### src/rtl/spi_mem_master_if.sv
// Request/response bus between on-chip logic and spi_mem_master.
// Ports: req_* request handshake, rsp_* completion, busy status.
interface spi_mem_master_if;
  logic       req_valid;
  logic       req_ready;
  logic       req_write;
  logic [6:0] req_addr;
  logic [7:0] req_wdata;
  logic       rsp_valid;
  logic [7:0] rsp_rdata;
  logic       busy;

  modport master (
    output req_valid, req_write,
    output req_addr, req_wdata,
    input  req_ready, rsp_valid,
    input  rsp_rdata, busy
  );

  modport slave (
    input  req_valid, req_write,
    input  req_addr, req_wdata,
    output req_ready, rsp_valid,
    output rsp_rdata, busy
  );
endinterface

### src/rtl/spi_mem_master.sv
// SPI mode-0 master issuing 16-bit {addr,rw,data} frames to spiMemory.
// Ports: i_clk, i_reset (sync high), bus (slave modport), SPI pins.
module spi_mem_master #(
  parameter int CLK_DIV = 5,
  parameter int GAP_CYC = 8
) (
  input  logic             i_clk,
  input  logic             i_reset,
  spi_mem_master_if.slave  bus,
  output logic             o_sclk_pin,
  output logic             o_cs_pin,
  output logic             o_mosi_pin,
  input  logic             i_miso_pin
);

  localparam int DW = (CLK_DIV > 1) ? $clog2(CLK_DIV) : 1;
  localparam int GW = (GAP_CYC > 1) ? $clog2(GAP_CYC) : 1;

  typedef enum logic [2:0] {
    S_IDLE, S_SETUP, S_HIGH, S_LOW, S_GAP
  } state_t;

  state_t      r_state, w_state;
  logic [DW-1:0] r_div, w_div;
  logic [GW-1:0] r_gap, w_gap;
  logic [4:0]  r_bit, w_bit;
  logic [15:0] r_tx, w_tx;
  logic [7:0]  r_rx, w_rx;
  logic        r_rd, w_rd;
  logic        r_rsp_valid, w_rsp_valid;
  logic [7:0]  r_rdata, w_rdata;
  logic        w_last;
  logic        w_frame;

  assign w_last = (r_div == DW'(CLK_DIV - 1));

  always_ff @(posedge i_clk) begin
    if (i_reset) begin
      r_state     <= S_IDLE;
      r_div       <= '0;
      r_gap       <= '0;
      r_bit       <= '0;
      r_tx        <= '0;
      r_rx        <= '0;
      r_rd        <= 1'b0;
      r_rsp_valid <= 1'b0;
      r_rdata     <= '0;
    end else begin
      r_state     <= w_state;
      r_div       <= w_div;
      r_gap       <= w_gap;
      r_bit       <= w_bit;
      r_tx        <= w_tx;
      r_rx        <= w_rx;
      r_rd        <= w_rd;
      r_rsp_valid <= w_rsp_valid;
      r_rdata     <= w_rdata;
    end
  end

  always_comb begin
    w_state     = r_state;
    w_div       = r_div;
    w_gap       = r_gap;
    w_bit       = r_bit;
    w_tx        = r_tx;
    w_rx        = r_rx;
    w_rd        = r_rd;
    w_rsp_valid = 1'b0;
    w_rdata     = r_rdata;
    unique case (r_state)
      S_IDLE: begin
        if (bus.req_valid) begin
          w_state = S_SETUP;
          w_div   = '0;
          w_bit   = '0;
          w_rd    = ~bus.req_write;
          w_tx    = {bus.req_addr, ~bus.req_write,
                     bus.req_write ? bus.req_wdata : 8'h00};
        end
      end
      S_SETUP: begin
        if (w_last) begin
          w_state = S_HIGH;
          w_div   = '0;
        end else begin
          w_div = r_div + DW'(1);
        end
      end
      S_HIGH: begin
        if (w_last) begin
          // sample miso at the end of HIGH; shift tx so mosi
          // changes as sclk falls
          w_state = S_LOW;
          w_div   = '0;
          w_rx    = {r_rx[6:0], i_miso_pin};
          w_tx    = {r_tx[14:0], 1'b0};
          w_bit   = r_bit + 5'd1;
        end else begin
          w_div = r_div + DW'(1);
        end
      end
      S_LOW: begin
        if (w_last) begin
          w_div = '0;
          if (r_bit == 5'd16) begin
            w_state     = S_GAP;
            w_gap       = '0;
            w_rsp_valid = 1'b1;
            w_rdata     = r_rd ? r_rx : 8'h00;
          end else begin
            w_state = S_HIGH;
          end
        end else begin
          w_div = r_div + DW'(1);
        end
      end
      S_GAP: begin
        if (r_gap == GW'(GAP_CYC - 1)) begin
          w_state = S_IDLE;
        end else begin
          w_gap = r_gap + GW'(1);
        end
      end
      default: w_state = S_IDLE;
    endcase
  end

  assign w_frame = (r_state == S_SETUP) ||
                   (r_state == S_HIGH) ||
                   (r_state == S_LOW);

  assign o_cs_pin      = ~w_frame;
  assign o_sclk_pin    = (r_state == S_HIGH);
  assign o_mosi_pin    = w_frame & r_tx[15];
  assign bus.req_ready = (r_state == S_IDLE);
  assign bus.busy      = (r_state != S_IDLE);
  assign bus.rsp_valid = r_rsp_valid;
  assign bus.rsp_rdata = r_rdata;

endmodule

### src/flat_wrapper.sv
// flat-port wrapper written by rule: the top's interface ports become plain ports
module spi_mem_master_flat 
#(
  parameter int CLK_DIV = 5,
  parameter int GAP_CYC = 8
)
  (i_clk, i_reset, o_sclk_pin, o_cs_pin, o_mosi_pin, i_miso_pin, bus_req_valid, bus_req_write, bus_req_addr, bus_req_wdata, bus_req_ready, bus_rsp_valid, bus_rsp_rdata, bus_busy);
  spi_mem_master_if bus_i ();
  input  logic i_clk;
  input  logic i_reset;
  output logic o_sclk_pin;
  output logic o_cs_pin;
  output logic o_mosi_pin;
  input  logic i_miso_pin;
  input wire logic [$bits(bus_i.req_valid)-1:0] bus_req_valid;
  input wire logic [$bits(bus_i.req_write)-1:0] bus_req_write;
  input wire logic [$bits(bus_i.req_addr)-1:0] bus_req_addr;
  input wire logic [$bits(bus_i.req_wdata)-1:0] bus_req_wdata;
  output wire logic [$bits(bus_i.req_ready)-1:0] bus_req_ready;
  output wire logic [$bits(bus_i.rsp_valid)-1:0] bus_rsp_valid;
  output wire logic [$bits(bus_i.rsp_rdata)-1:0] bus_rsp_rdata;
  output wire logic [$bits(bus_i.busy)-1:0] bus_busy;
  assign bus_i.req_valid = bus_req_valid;
  assign bus_i.req_write = bus_req_write;
  assign bus_i.req_addr = bus_req_addr;
  assign bus_i.req_wdata = bus_req_wdata;
  assign bus_req_ready = bus_i.req_ready;
  assign bus_rsp_valid = bus_i.rsp_valid;
  assign bus_rsp_rdata = bus_i.rsp_rdata;
  assign bus_busy = bus_i.busy;
  spi_mem_master #(.CLK_DIV(CLK_DIV), .GAP_CYC(GAP_CYC)) u_core (.i_clk(i_clk), .i_reset(i_reset), .bus(bus_i), .o_sclk_pin(o_sclk_pin), .o_cs_pin(o_cs_pin), .o_mosi_pin(o_mosi_pin), .i_miso_pin(i_miso_pin));
endmodule
### config.mk
export PLATFORM = ihp-sg13g2
export DESIGN_NAME = spi_mem_master_flat
export DESIGN_NICKNAME = d
export VERILOG_FILES = /design/src/rtl/spi_mem_master_if.sv /design/src/rtl/spi_mem_master.sv /design/src/flat_wrapper.sv
export SDC_FILE = /design/constraint.sdc
export NUM_CORES = 1
export LEC_CHECK = 0
export BUFFER_PORTS_ARGS = -buffer_cell sg13g2_buf_2
export CELL_PAD_IN_SITES_DETAIL_PLACEMENT = 1
export CELL_PAD_IN_SITES_GLOBAL_PLACEMENT = 2
export CORE_MARGIN = 24
export CORE_UTILIZATION = 35
export CTS_BUF_LIST = sg13g2_buf_16
export CTS_CLUSTER_SIZE = 4
export DETAILED_ROUTE_END_ITERATION = 12
export GPL_TIMING_DRIVEN = 1
export PLACE_DENSITY = 0.86
export SYNTH_ARGS = -nofsm -noshare
export SYNTH_HDL_FRONTEND = slang
export SYNTH_SLANG_ARGS = --single-unit
### constraint.sdc
create_clock -name i_clk -period 0.9 [get_ports i_clk]
set_input_delay 0.18 -clock i_clk [delete_from_list [all_inputs] [get_ports i_clk]]
set_output_delay 0.18 -clock i_clk [all_outputs]
set_load 0.03 [all_outputs]
**Yosys cells after proc, flatten, opt, wreduce, memory -nomap -nowiden**

Index checks and enable logic that the tools add are counted.

- Bits in registers: 48
- Bits in latches: 0
- RAM bits: 0
- Memory bits (read-only): 0
- Bits of input ports: 20
- Output and inout bits: 14
- Word-level logic and storage cells: 70
- Memories kept: 0

- Add/sub/neg operators: 3
- Multiply operators: 0
- Divide/modulo/power cells: 0
- Magnitude comparators: 0
- Equal/unequal tests: 14
- Shift-type cells: 0
- Mux-type cells: 23
- Bitwise logic cells: 5
- Reductions and logical operators: 16

Operators by type and width:

| operator | number |
|---|---|
| 2-to-1 mux 3 bit | 11 |
| 2-to-1 mux 16 bit | 2 |
| case mux 16 bit (2 select lines) | 1 |
| 2-to-1 mux 8 bit | 2 |
| case mux 3 bit (5 select lines) | 1 |
| case mux 3 bit (2 select lines) | 2 |
| 2-to-1 mux 5 bit | 2 |
| != test 2 x 1 -> 1 bit, second input constant | 5 |
| case mux 5 bit (2 select lines) | 1 |
| == test 3 bit, second input constant | 3 |
| adder 3 x 1 -> 3 bit, second input constant | 2 |
| == test 3 x 2 -> 1 bit, second input constant | 2 |
| AND reduction 2 bit | 3 |
| AND reduction 3 bit | 2 |
| nonzero test 2 bit | 3 |
| OR reduction 3 bit | 2 |
| adder 5 x 1 -> 5 bit, second input constant | 1 |
| == test 5 bit, second input constant | 1 |
| AND reduction 5 bit | 1 |
| != test 2 bit, second input constant | 2 |
| NOT 1 bit | 4 |
| AND reduction 4 bit | 1 |
| == test 3 x 1 -> 1 bit, second input constant | 1 |
| zero test 3 bit | 1 |
| 4 further kinds | 5 |

**Depth between registers and ports, before layout**

Gate-level depths: netlist (run 1).

- Word-level depth: 4
- Mapped depth: 8
- Gate-level depth less buffers: 6

**Worst setup path after synthesis (run 1)**

No wires, ideal clock.

- Kind: flip-flop to flip-flop
- Start: register u_core.r_state[0]
- End: register u_core.r_bit[4]
- Setup time: 126 ps
- Arrival: 985 ps
- Data required time: 774 ps
- Slack: -211 ps
- Cell stages (with the launch flop): 7
- Path buffers: 1
- Clock period less this slack: 1111 ps
- Path through: dfrbpq_1 nor3_2 nand2_2 and2_1 buf_2 or3_1 a21oi_1

- Cells in the longest elaborated chain, start to end: 3
- Elaborated cells between the ends (all ways): 7
- Those cells by class: 3 x eq/ne; 1 x mux; 3 x reduce/logical

RTL lines:

| what | RTL line | source |
|---|---|---|
| start, declared | spi_mem_master.sv:23 | `state_t r_state, w_state;` |
| start signal, assigned | spi_mem_master.sv:49 | `r_state <= w_state;` |
| zero test 3 bit * | - |  |
| net bus_req_ready | flat_wrapper.sv:19 | `output wire logic [$bits(bus_i.req_ready)-1:0] bus_req_ready;` |
| != test 2 bit (no source line) / nonzero test 2 bit (equally long branches) | - |  |
| AND reduction 3 bit (no source line) | - |  |
| end signal, assigned | spi_mem_master.sv:52 | `r_bit <= w_bit;` |
| end, declared | spi_mem_master.sv:26 | `logic [4:0] r_bit, w_bit;` |

Mark *: on every way through the listed nets, which the timed path passes. The rest lies on a longest branch.
A chain may end at the register's enable or synchronous reset.

**Worst setup path after layout (run 1)**

- Start: register u_core.r_state[1]
- End: register u_core.r_rdata[3], in the netlist u_core.bus.rsp_rdata[3]

- Cells in the longest elaborated chain, start to end: 2

RTL lines:

| what | RTL line | source |
|---|---|---|
| == test 3 x 2 -> 1 bit | spi_mem_master.sv:71 | `unique case (r_state)` |
| AND reduction 3 bit (no source line) | - |  |
| end signal, assigned | spi_mem_master.sv:57 | `r_rdata <= w_rdata;` |
| end, declared | spi_mem_master.sv:31 | `logic [7:0] r_rdata, w_rdata;` |

Every way passes these cells.

==> results of run 1 <==
final timing paths:
check / from / end / slack, ns / depth (start not counted)
min: i_miso_pin / u_core.r_rx[0]$_SDFFE_PP0P_ / 0.19 / 3
max: u_core.r_state[1]$_SDFFE_PP0P_ / u_core.bus.rsp_rdata[3]$_SDFFE_PP0P_ / -0.18 / 7
min reg2reg: u_core.r_rx[7]$_SDFFE_PP0P_ / u_core.r_rx[7]$_SDFFE_PP0P_ / 0.29 / 2
max reg2reg: u_core.r_state[1]$_SDFFE_PP0P_ / u_core.bus.rsp_rdata[3]$_SDFFE_PP0P_ / -0.18 / 7
worst max-delay path, cell delays in order, from the launching register on:
cell,delay (ns)
dfrbpq_2,0.19
and2_1,0.09
nand4_1,0.16
buf_2,0.13
nor3_2,0.12
buf_8,0.12
nor3_2,0.04
a21o_1,0.11
state kept, by name (all words and copies together), names as in the netlist:
name / cells
u_core.bus.rsp_rdata: 8
u_core.bus.rsp_valid: 1
u_core.r_rx: 8
u_core.r_tx: 16
u_core.r_state: 3
u_core.r_bit: 5
u_core.r_rd: 1
u_core.r_gap: 3
u_core.r_div: 3
cells in the mapped netlist (3+ instances only):
cell type	instances
nand2b_1	4
a21o_1	11
nor3_2	3
nand3_1	4
a21oi_1	19
mux2_1	7
dfrbpq_1	48
and2_1	3
nand4_1	6
nand2_1	27
a22oi_1	3
and3_1	9
nor3_1	25
a221oi_1	7
xnor2_1	3
buf_1	6
buf_8	3
inv_1	12
nor2_1	36
o21ai_1	7
buf_4	5
nor2_2	3
metrics by stage:
| step | setup slack, ns | util, % | cell area, sq um | power, mW |
|---|---|---|---|---|
| after detailed placement | -0.166 | 44.7 | 5520 | 3.33 |
| after global routing | -0.233 | 51.4 | 6350 | 5.71 |
| after floorplan | -0.207 | - | 4830 | 3.20 |
| after global placement | -0.142 | 44.7 | 5520 | 3.32 |
| after CTS | -0.166 | 50.4 | 6240 | 5.55 |
| final | -0.178 | 51.4 | 6350 | 5.54 |
logic make-up (layout without fill, tap and decap cells):
logic type | after synthesis | in the layout | synth area share, %
AND/OR/NAND/NOR | 128 | 128 | 25.3
flip-flops | 48 | 48 | 52.4
AO/OA/AOI/OAI | 47 | 47 | 11.4
buffers and inverters | 30 | 129 | 6.35
multiplexers | 7 | 7 | 2.83
XOR/XNOR | 5 | 5 | 1.62
other | 1 | 48 | 0.162
layer usage:
layer | GRT usage (%) | vias up
Metal3 | 7.28 | 16
Metal2 | 14.6 | 946
Metal5 | 0 | -
Metal4 | 0 | 0
Metal1 | - | 1186
where the power goes:
group | internal (mW) | total (mW) | switching (mW)
registers | 2.98 | 3.00 | 0.0275
clock network | 1.48 | 2.16 | 0.685
logic | 0.174 | 0.370 | 0.196
total | 4.63 | 5.54 | 0.909
timing repair:
| action | CTS | global route |
|---|---|---|
| setup endpoints to repair | 52 | 52 |
| pin swaps | 32 | 15 |
| setup buffers | 4 | 6 |
| gates resized for setup | 46 | 11 |
final cells by class:
type / count / share of cell area, %
Inverter: 14 / 1.43
Tie cell: 48 / 5.48
Clock buffer: 9 / 6.42
Sequential cell: 48 / 37.2
Clock inverter: 7 / 0.600
Timing Repair Buffer: 99 / 17.7
Multi-Input combinational cell: 187 / 31.2
==> summary.txt, run 1 <==
Status
  – Status: finished, violations left
  – Failing checks: negative setup slack

Global route
  – GRT Residual Overflow: 0
  – GRT Resource Usage Total: ~5.3%
  – First-pass GRT wire length: about 16 mm
  – Initial antenna violation count: 0
  – Largest net degree at the start of global routing: 9
  – Vias in the first global route: around 2400

Route
  – WL per Instance: about 24 microns
  – Drt first pass iters: 4
  – Post-route ant nets: 0
  – Top Metal Used: Metal4
  – DR vias: roughly 2100
  – Vias per cell: 5.21
  – DR iter-0 viols: 90
  – Routed Wire Length: approximately 10 mm
  – DRC Markers: 0
  – Detail Route Metal4 WL: around 75 microns
  – WL Metal2: between 6 and 7 mm
  – WL Metal3: between 3 and 4 mm

Final layout
  – Syn-to-layout area delta: 41.6%
  – Final Instance Count excl. Fillers: just over 400
  – Commonest non-fill, non-tap cell in the layout: tiehi
  – Seq. cell area: 0.00236 sq mm
  – Share of cells above drive strength 1: between 20% and 30%
  – Most frequent cells in the layout: 48 x tiehi, 42 x buf_2, 41 x dfrbpq_1, 36 x buf_1, 24 x nand2_1
  – Fill cells: about 860
  – Antenna cells: 0
  – Footprint of the multi-input gates: just under 0.002 sq mm
  – NumNets Final: approximately 430

STA
  – Final Cycle Share: 120%
  – Setup WS post-layout: -0.178 ns
  – Setup-failing EPs final: between 50 and 60
  – Max transition margin: 92.8%
  – Setup_tns: -5.60 ns
  – Hold violation count in the final report: 0
  – Slew Limit Fails: 0
  – Minimum clock period: ~1.1 ns
  – Worst Clk Skew: a little under 0.003 ns
  – RSZ-0062 raised after global routing: yes
  – Worst hold margin: about 0.2 ns
  – Slew @ Worst Pin: roughly 0.18 ns
  – F_max: ~930 MHz
  – Max-fanout violation count: 0

Setup path
  – Worst Path Required: 0.94 ns
  – Crit-path max FO: 8
  – Worst endpoint data arrival time: 1.12 ns
  – WS Path Type: reg2reg
  – Crit. End Element: flop
  – Startpoint types: flop

Placement
  – Hpwl dp: 7.15 mm
  – DP Cell Count: about 390
  – PortBufs: 33
  – RePlAce Congestion: approximately 0.49

Clock tree
  – Clock Latency Late Sink: ~0.16 ns
  – Clock sink count: 48
  – Hold-fix buffers at CTS: 0
  – Longest Clk Path Bufs: 2
  – TritonCTS clock tree: built
  – TritonCTS Buffers: 9
  – Clock transition at path regs: ~0.020 ns
  – CTS root buffer: buf_16
  – H-tree levels: 3

Floorplan
  – Std cell rows: 29
  – N_taps: 0
  – IO Count: 34
  – Die Y: roughly 160 microns
  – Initial Utilization: between 30% and 40%
  – Die W: ~160 microns
  – Total die area: 0.0260 sq mm
  – Core ar.: 0.0124 sq mm

Yosys
  – Flops & latches, synth: 48
  – Post-synth top area cell: dfrbpq_1
  – Cells after Synth: about 270
  – Library cells used by synthesis: 33
  – Mean Syn Cell Area: about 17 sq um
  – Register area share after synthesis: roughly 52%
  – Area share of the largest cell type after synthesis: a little over half
  – Mapped cell area: 0.00449 sq mm
  – Top cells by area, synth: dfrbpq_1 52%, nor2_1 5.8%, nor3_1 5.1%, nand2_1 4.4%, a21oi_1 3.8%
  – Post-synth top flop: dfrbpq_1
  – Yosys warns: 1

Power
  – Lkg Pwr: 377 nW
  – Max VDD drop: between 0.006 and 0.007 V
  – Pwr dens: 871 mW/mm^2

Min path
  – HP Class: in2reg

Flow run
  – Max_cap viols: 0
Note: power is estimated with default switching activity, not from simulation.
==> run 2: changes to the inputs <==
--- a/config.mk
+++ b/config.mk
@@ -14,7 +14,7 @@
 export CTS_CLUSTER_SIZE = 4
 export DETAILED_ROUTE_END_ITERATION = 12
 export GPL_TIMING_DRIVEN = 1
-export PLACE_DENSITY = 0.86
+export PLACE_DENSITY = 0.8
 export SYNTH_ARGS = -nofsm -noshare
 export SYNTH_HDL_FRONTEND = slang
 export SYNTH_SLANG_ARGS = --single-unit
==> run 2 against run 1 <==
- the run still ends with negative setup slack unresolved
- via count decreased by 0.56%
- global-route usage decreased by 0.14 points
- clock skew decreased by 0.0016 ns
- core utilization increased by 2.6 points
- sequential power about the same
- register-to-register slack improved by 0.03 ns
- hold slack got worse by 0.00057 ns
- cell area increased by 5.0%
- clock power about the same
- worst setup slack improved by 0.025 ns
- cell count increased by 0.24%
==> summary.txt, run 2 (synthesis results as in run 1) <==
Power
  – Lkg Pwr: about 360 nW
  – Max VDD drop: just under 0.009 V
  – Pwr dens: around 830 mW/mm^2
  – Total power: between 5 and 6 mW

Clock tree
  – Longest Clk Path Bufs: 2
  – Clock transition at path regs: about 0.020 ns
  – H-tree levels: 3
  – TritonCTS clock tree: built
  – CTS root buffer: buf_16
  – Clock Latency Late Sink: between 0.15 and 0.2 ns
  – Clock sink count: 48
  – TritonCTS Buffers: 9

Setup path
  – Reg2Reg Depth: 8
  – Most used cell, CP: buf_2
  – Crit-path max FO: 4
  – Worst Path Required: about 0.94 ns
  – Worst reg2reg path startpoint: u_core.r_state[1]$_SDFFE_PP0P_
  – Startpoint types: flop
  – CP cell instances: nor2b_2 -> nand4_1 -> buf_2 -> buf_2 -> buf_8 -> a21oi_2 -> xnor2_1 -> nor2_1
  – RR Endpoint: u_core.r_bit[3]$_SDFFE_PP0P_
  – Maximum single-stage delay on the critical path: roughly 0.19 ns
  – FF-to-FF setup slack: -0.15 ns
  – Highest-delay cell along the critical path: dfrbpq_2
  – Stages on worst setup path: 8
  – CP bufs+invs: 3
  – Crit. End Element: flop
  – Worst endpoint data arrival time: approximately 1.1 ns
  – Family with the most delay on the worst path: buffers and inverters
  – WS Path Type: reg2reg

Floorplan
  – N_taps: 0
  – Die W: between 150 and 200 microns
  – IO Count: 34
  – Core ar.: ~0.012 sq mm
  – Std cell rows: 29
  – Die Y: roughly 160 microns
  – Initial Utilization: between 30% and 40%
  – Total die area: 0.0260 sq mm

Final layout
  – NumNets Final: around 430
  – Syn-to-layout area delta: 48.6%
  – Most frequent cells in the layout: 48 x tiehi, 45 x dfrbpq_1, 40 x buf_2, 33 x buf_1
  – Post-route design area: 0.00667 sq mm
  – Share of cells above drive strength 1: approximately 37%
  – Number of flip-flops in the largest register: 16
  – Final Instance Count excl. Fillers: 413
  – Most flops, register: u_core.r_tx
  – Antenna cells: 0
  – Commonest non-fill, non-tap cell in the layout: tiehi

Flow run
  – Max_cap viols: 0

Route
  – Post-route ant nets: 0
  – Drt first pass iters: 4
  – DR iter-0 viols: 88
  – WL Metal2: 5.47 mm
  – DRC Markers: 0
  – Detail Route Metal4 WL: 70 microns
  – DR vias: about 2100
  – WL per Instance: between 20 and 25 microns
  – Vias per cell: 5.17
  – WL Metal3: 3.90 mm
  – Routed Wire Length: 9.44 mm

Placement
  – Pre-CTS setup slack: -0.198 ns
  – RePlAce Congestion: 0.495
  – Placed inst area: ~0.0055 sq mm
  – DP Cell Count: slightly below 400
  – PortBufs: 33
  – Hpwl dp: approximately 7.1 mm

Global route
  – Initial antenna violation count: 0
  – GRT Resource Usage Total: about 5%
  – First-pass GRT wire length: ~15 mm
  – GRT Residual Overflow: 0
  – Largest net degree at the start of global routing: 9
  – Vias in the first global route: 2381

STA
  – Worst hold margin: slightly below 0.2 ns
  – Max-fanout violation count: 0
  – Minimum clock period: roughly 1.1 ns
  – Max transition margin: between 90% and 100%
  – Slew @ Worst Pin: 0.218 ns
  – Setup-failing EPs final: 50
  – Worst Clk Skew: roughly 0.0013 ns
  – Setup WS post-layout: -0.153 ns
  – Slew Limit Fails: 0
  – Final Cycle Share: 117%
  – F_max: approximately 950 MHz
  – RSZ-0062 raised after global routing: yes
  – Hold violation count in the final report: 0

Min path
  – HP Class: in2reg
  – Hold path cells: 3
  – HP Start: i_miso_pin
  – Hold endpoint: u_core.r_rx[0]$_SDFFE_PP0P_

Status
  – Failing checks: negative setup slack
  – Status: finished, violations left
[run 2: worst max path at each step]
| stage | start | endpoint | slack, ns |
|---|---|---|---|
| finish | u_core.r_state[1]$_SDFFE_PP0P_ | u_core.r_bit[3]$_SDFFE_PP0P_ | -0.15 |
| global route | u_core.r_state[1]$_SDFFE_PP0P_ | u_core.r_tx[5]$_SDFFE_PP0P_ | -0.21 |
| CTS | u_core.r_state[1]$_SDFFE_PP0P_ | u_core.bus.rsp_rdata[0]$_SDFFE_PP0P_ | -0.13 |
| detailed placement | u_core.r_state[1]$_SDFFE_PP0P_ | u_core.bus.rsp_rdata[0]$_SDFFE_PP0P_ | -0.20 |
| global placement | u_core.r_bit[0]$_SDFFE_PP0P_ | u_core.bus.rsp_rdata[1]$_SDFFE_PP0P_ | -0.15 |
| floorplan | u_core.r_state[2]$_SDFFE_PP0P_ | u_core.r_bit[4]$_SDFFE_PP0P_ | -0.21 |
[run 2: worst register-to-register path, delay by kind of cell, from the launching register on]
family | cells | stage delay (ns)
buffers and inverters | 3 | 0.30
DFF | 1 | 0.19
xor gates and xnor gates | 1 | 0.10
AOI/OAI and AO/OA | 1 | 0.07
and+or+nand+nor | 3 | 0.28
[run 2: timing repair]
action                                  4_1_cts  5_1_grt
hold endpoints to repair                      0        0
endpoints found under the setup margin       48       51
resized for setup                            68       36
setup buffers                                 5        6
pin swaps                                    31       30
hold buffers                                  0        0
[run 2: through the flow]
step                util (%)  TNS [ns]
floorplan                  -     -4.91
global placement        44.5     -3.83
detailed placement      44.5     -5.33
CTS                     51.8     -4.34
global route            53.9     -8.22
finish                  53.9     -5.05
[run 2: area by class of cell]
| class | instances | area (sq um) |
|---|---|---|
| Clock inverter | 7 | 38.1 |
| Clock buffer | 9 | 408 |
| Inverter | 14 | 83.5 |
| Sequential cell | 48 | 2360 |
| Fill cell | 815 | 5700 |
| Tie cell | 48 | 348 |
| Multi-Input combinational cell | 187 | 2130 |
| Timing Repair Buffer | 100 | 1300 |
[run 2: power by group]
group          switching [mW]  internal [mW]
sequential             0.0313           2.97
clock                   0.674           1.48
combinational           0.207          0.193
total                   0.913           4.64
[run 2: routing by layer]
| metal | share of wire (%) | GRT usage, % | vias up |
|---|---|---|---|
| Metal1 | - | - | 1197 |
| Metal2 | 58 | 13.7 | 922 |
| Metal3 | 41 | 7.54 | 17 |
| Metal4 | 0.74 | 0 | 0 |
| Metal5 | 0 | 0 | - |
==> run 3: changes to the inputs <==
--- a/config.mk
+++ b/config.mk
@@ -9,12 +9,13 @@
 export CELL_PAD_IN_SITES_DETAIL_PLACEMENT = 1
 export CELL_PAD_IN_SITES_GLOBAL_PLACEMENT = 2
 export CORE_MARGIN = 24
-export CORE_UTILIZATION = 35
-export CTS_BUF_LIST = sg13g2_buf_16
+export CORE_UTILIZATION = 36
+export CTS_BUF_LIST = sg13g2_buf_4 sg13g2_buf_8
 export CTS_CLUSTER_SIZE = 4
 export DETAILED_ROUTE_END_ITERATION = 12
 export GPL_TIMING_DRIVEN = 1
-export PLACE_DENSITY = 0.8
+export PLACE_DENSITY = 0.82
+export SKIP_LAST_GASP = 1
 export SYNTH_ARGS = -nofsm -noshare
 export SYNTH_HDL_FRONTEND = slang
 export SYNTH_SLANG_ARGS = --single-unit
==> run 3 against run 2 <==
- the flow still finishes with violations (negative setup slack)
- hold slack worse by 0.076 ns
- sequential share of layout area is 1.9 points higher
- die area is 2.0% lower
- non-clock buffer count is 5 higher
- clock skew is 0.0030 ns higher
- critical endpoint is now u_core.r_tx[15]$_SDFFE_PP0P_
- largest cell class unchanged
- highest routed layer unchanged
==> summary.txt, run 3 (synthesis results as in run 1) <==
Status
  – Status: finished, violations left
  – Failing checks: negative setup slack

Global route
  – First-pass GRT wire length: 15.5 mm
  – Initial antenna violation count: 0
  – Largest net degree at the start of global routing: 9
  – Vias in the first global route: approximately 2400
  – GRT Residual Overflow: 0
  – GRT Resource Usage Total: between 5 and 6%

Floorplan
  – Total die area: ~0.025 sq mm
  – Die Y: 160 microns
  – Initial Utilization: 38.1%
  – Die W: 160 microns
  – IO Count: 34
  – N_taps: 0
  – Std cell rows: 28
  – Core ar.: about 0.012 sq mm

Final layout
  – Most flops, register: u_core.r_tx
  – Final Instance Count excl. Fillers: between 400 and 500
  – Commonest non-fill, non-tap cell in the layout: tiehi
  – Antenna cells: 0
  – NumNets Final: about 430
  – Post-route design area: about 0.0063 sq mm
  – Share of cells above drive strength 1: roughly a third
  – Syn-to-layout area delta: 41.0%
  – Number of flip-flops in the largest register: 16
  – Util after Layout: 53.7%
  – Most frequent cells in the layout: 48 x tiehi, 45 x dfrbpq_1, 44 x buf_2, 36 x buf_1, 23 x nand2_1

STA
  – Slew @ Worst Pin: 0.182 ns
  – Setup-failing EPs final: 52
  – Max transition margin: 92.8%
  – Slew Limit Fails: 0
  – Setup_tns: -7.44 ns
  – RSZ-0062 raised after global routing: yes
  – Worst hold margin: between 0.1 and 0.15 ns
  – Hold violation count in the final report: 0
  – Setup WS post-layout: -0.243 ns
  – Minimum clock period: roughly 1.1 ns
  – F_max: 875 MHz
  – Final Cycle Share: 127%
  – Max-fanout violation count: 0
  – Worst Clk Skew: 0.00435 ns

Power
  – Pwr dens: ~680 mW/mm^2
  – Lkg Pwr: around 340 nW
  – Total power: between 4 and 5 mW
  – Max VDD drop: between 0.005 and 0.006 V
  – Int Pwr: around 3.5 mW
  – Reg power frac: between 60% and 70%
  – Switching share of power: between 15 and 20%
  – Clock power share: a little over a fifth
  – Net switching power: roughly 0.74 mW
  – Combinational power share: around a tenth

Clock tree
  – Clock transition at path regs: 0.05 ns
  – Clock sink count: 48
  – Clock Latency Late Sink: around 0.23 ns
  – Longest Clk Path Bufs: 2
  – Hold-fix buffers at CTS: 0
  – CTS root buffer: buf_4
  – TritonCTS Buffers: 9
  – H-tree levels: 3
  – TritonCTS clock tree: built

Setup path
  – WS Path Type: reg2reg
  – CP cell instances: nor2b_2 -> buf_1 -> nand2_2 -> buf_8 -> buf_8 -> buf_2 -> mux2_1 -> nor2_1 -> nor3_1
  – Worst Path Required: ~0.99 ns
  – Startpoint types: flop
  – Maximum single-stage delay on the critical path: roughly 0.20 ns
  – CP bufs+invs: 4
  – Crit. End Element: flop
  – Family with the most delay on the worst path: buffers and inverters
  – Worst endpoint data arrival time: approximately 1.2 ns
  – Crit-path max FO: 5
  – Most used cell, CP: buf_8
  – Highest-delay cell along the critical path: dfrbpq_2
  – FF-to-FF setup slack: -0.24 ns

Flow run
  – Max_cap viols: 0

Placement
  – Hpwl dp: about 7 mm
  – Pre-CTS setup slack: -0.187 ns
  – PortBufs: 33
  – Placed inst area: between 0.005 and 0.006 sq mm
  – DP Cell Count: between 300 and 400
  – RePlAce Congestion: 0.484

Route
  – DRC Markers: 0
  – DR iter-0 viols: 94
  – Vias per cell: between 5 and 6
  – Post-route ant nets: 0
  – DR vias: approximately 2200
  – Routed Wire Length: a little under 10 mm
  – WL per Instance: between 20 and 25 microns
  – Drt first pass iters: 4

Min path
  – HP Class: in2reg
## run 3: path summary, 6_finish.rpt
check / start / to / cells past startpoint
max: u_core.r_state[1]$_SDFFE_PP0P_ / u_core.r_tx[15]$_SDFFE_PP0P_ / 9
min: i_miso_pin / u_core.r_rx[0]$_SDFFE_PP0P_ / 3
max reg2reg: u_core.r_state[1]$_SDFFE_PP0P_ / u_core.r_tx[15]$_SDFFE_PP0P_ / 9
min reg2reg: u_core.r_rx[7]$_SDFFE_PP0P_ / u_core.r_rx[7]$_SDFFE_PP0P_ / 2
## run 3: power by group through the flow
| stage | clock (mW) | sequential, mW | combinational, mW |
|---|---|---|---|
| finish | 0.896 | 2.98 | 0.397 |
| global route | 1.04 | 2.98 | 0.437 |
| CTS | 0.946 | 2.98 | 0.379 |
| detailed placement | 0 | 3.02 | 0.298 |
| global placement | 0 | 3.02 | 0.292 |
| floorplan | 0 | 3.01 | 0.184 |
## run 3: cell type report
type	count	area [sq um]
Clock buffer	9	131
Clock inverter	7	38.1
Fill cell	793	5460
Inverter	14	94.3
Multi-Input combinational cell	187	2100
Sequential cell	48	2360
Tie cell	48	348
Timing Repair Buffer	105	1260
## run 3: metal layers
metal,up-vias,wire [microns],GRT usage [%]
Metal4,0,85,0
Metal5,-,0,0
Metal2,943,5740,14.1
Metal1,1205,-,-
Metal3,24,3830,7.64
## run 3: timing repair
item                                    4_1_cts  5_1_grt
gates resized for setup                      67       25
gates cloned                                  0        0
endpoints found under the setup margin       52       53
setup buffers                                10       10
pin swaps                                    27       25
hold endpoints to repair                      0        0
## run 3: worst min-delay path, stage by stage
cell and delay (ns):
buf_2 0.06, nand2_1 0.03, a21oi_1 0.05
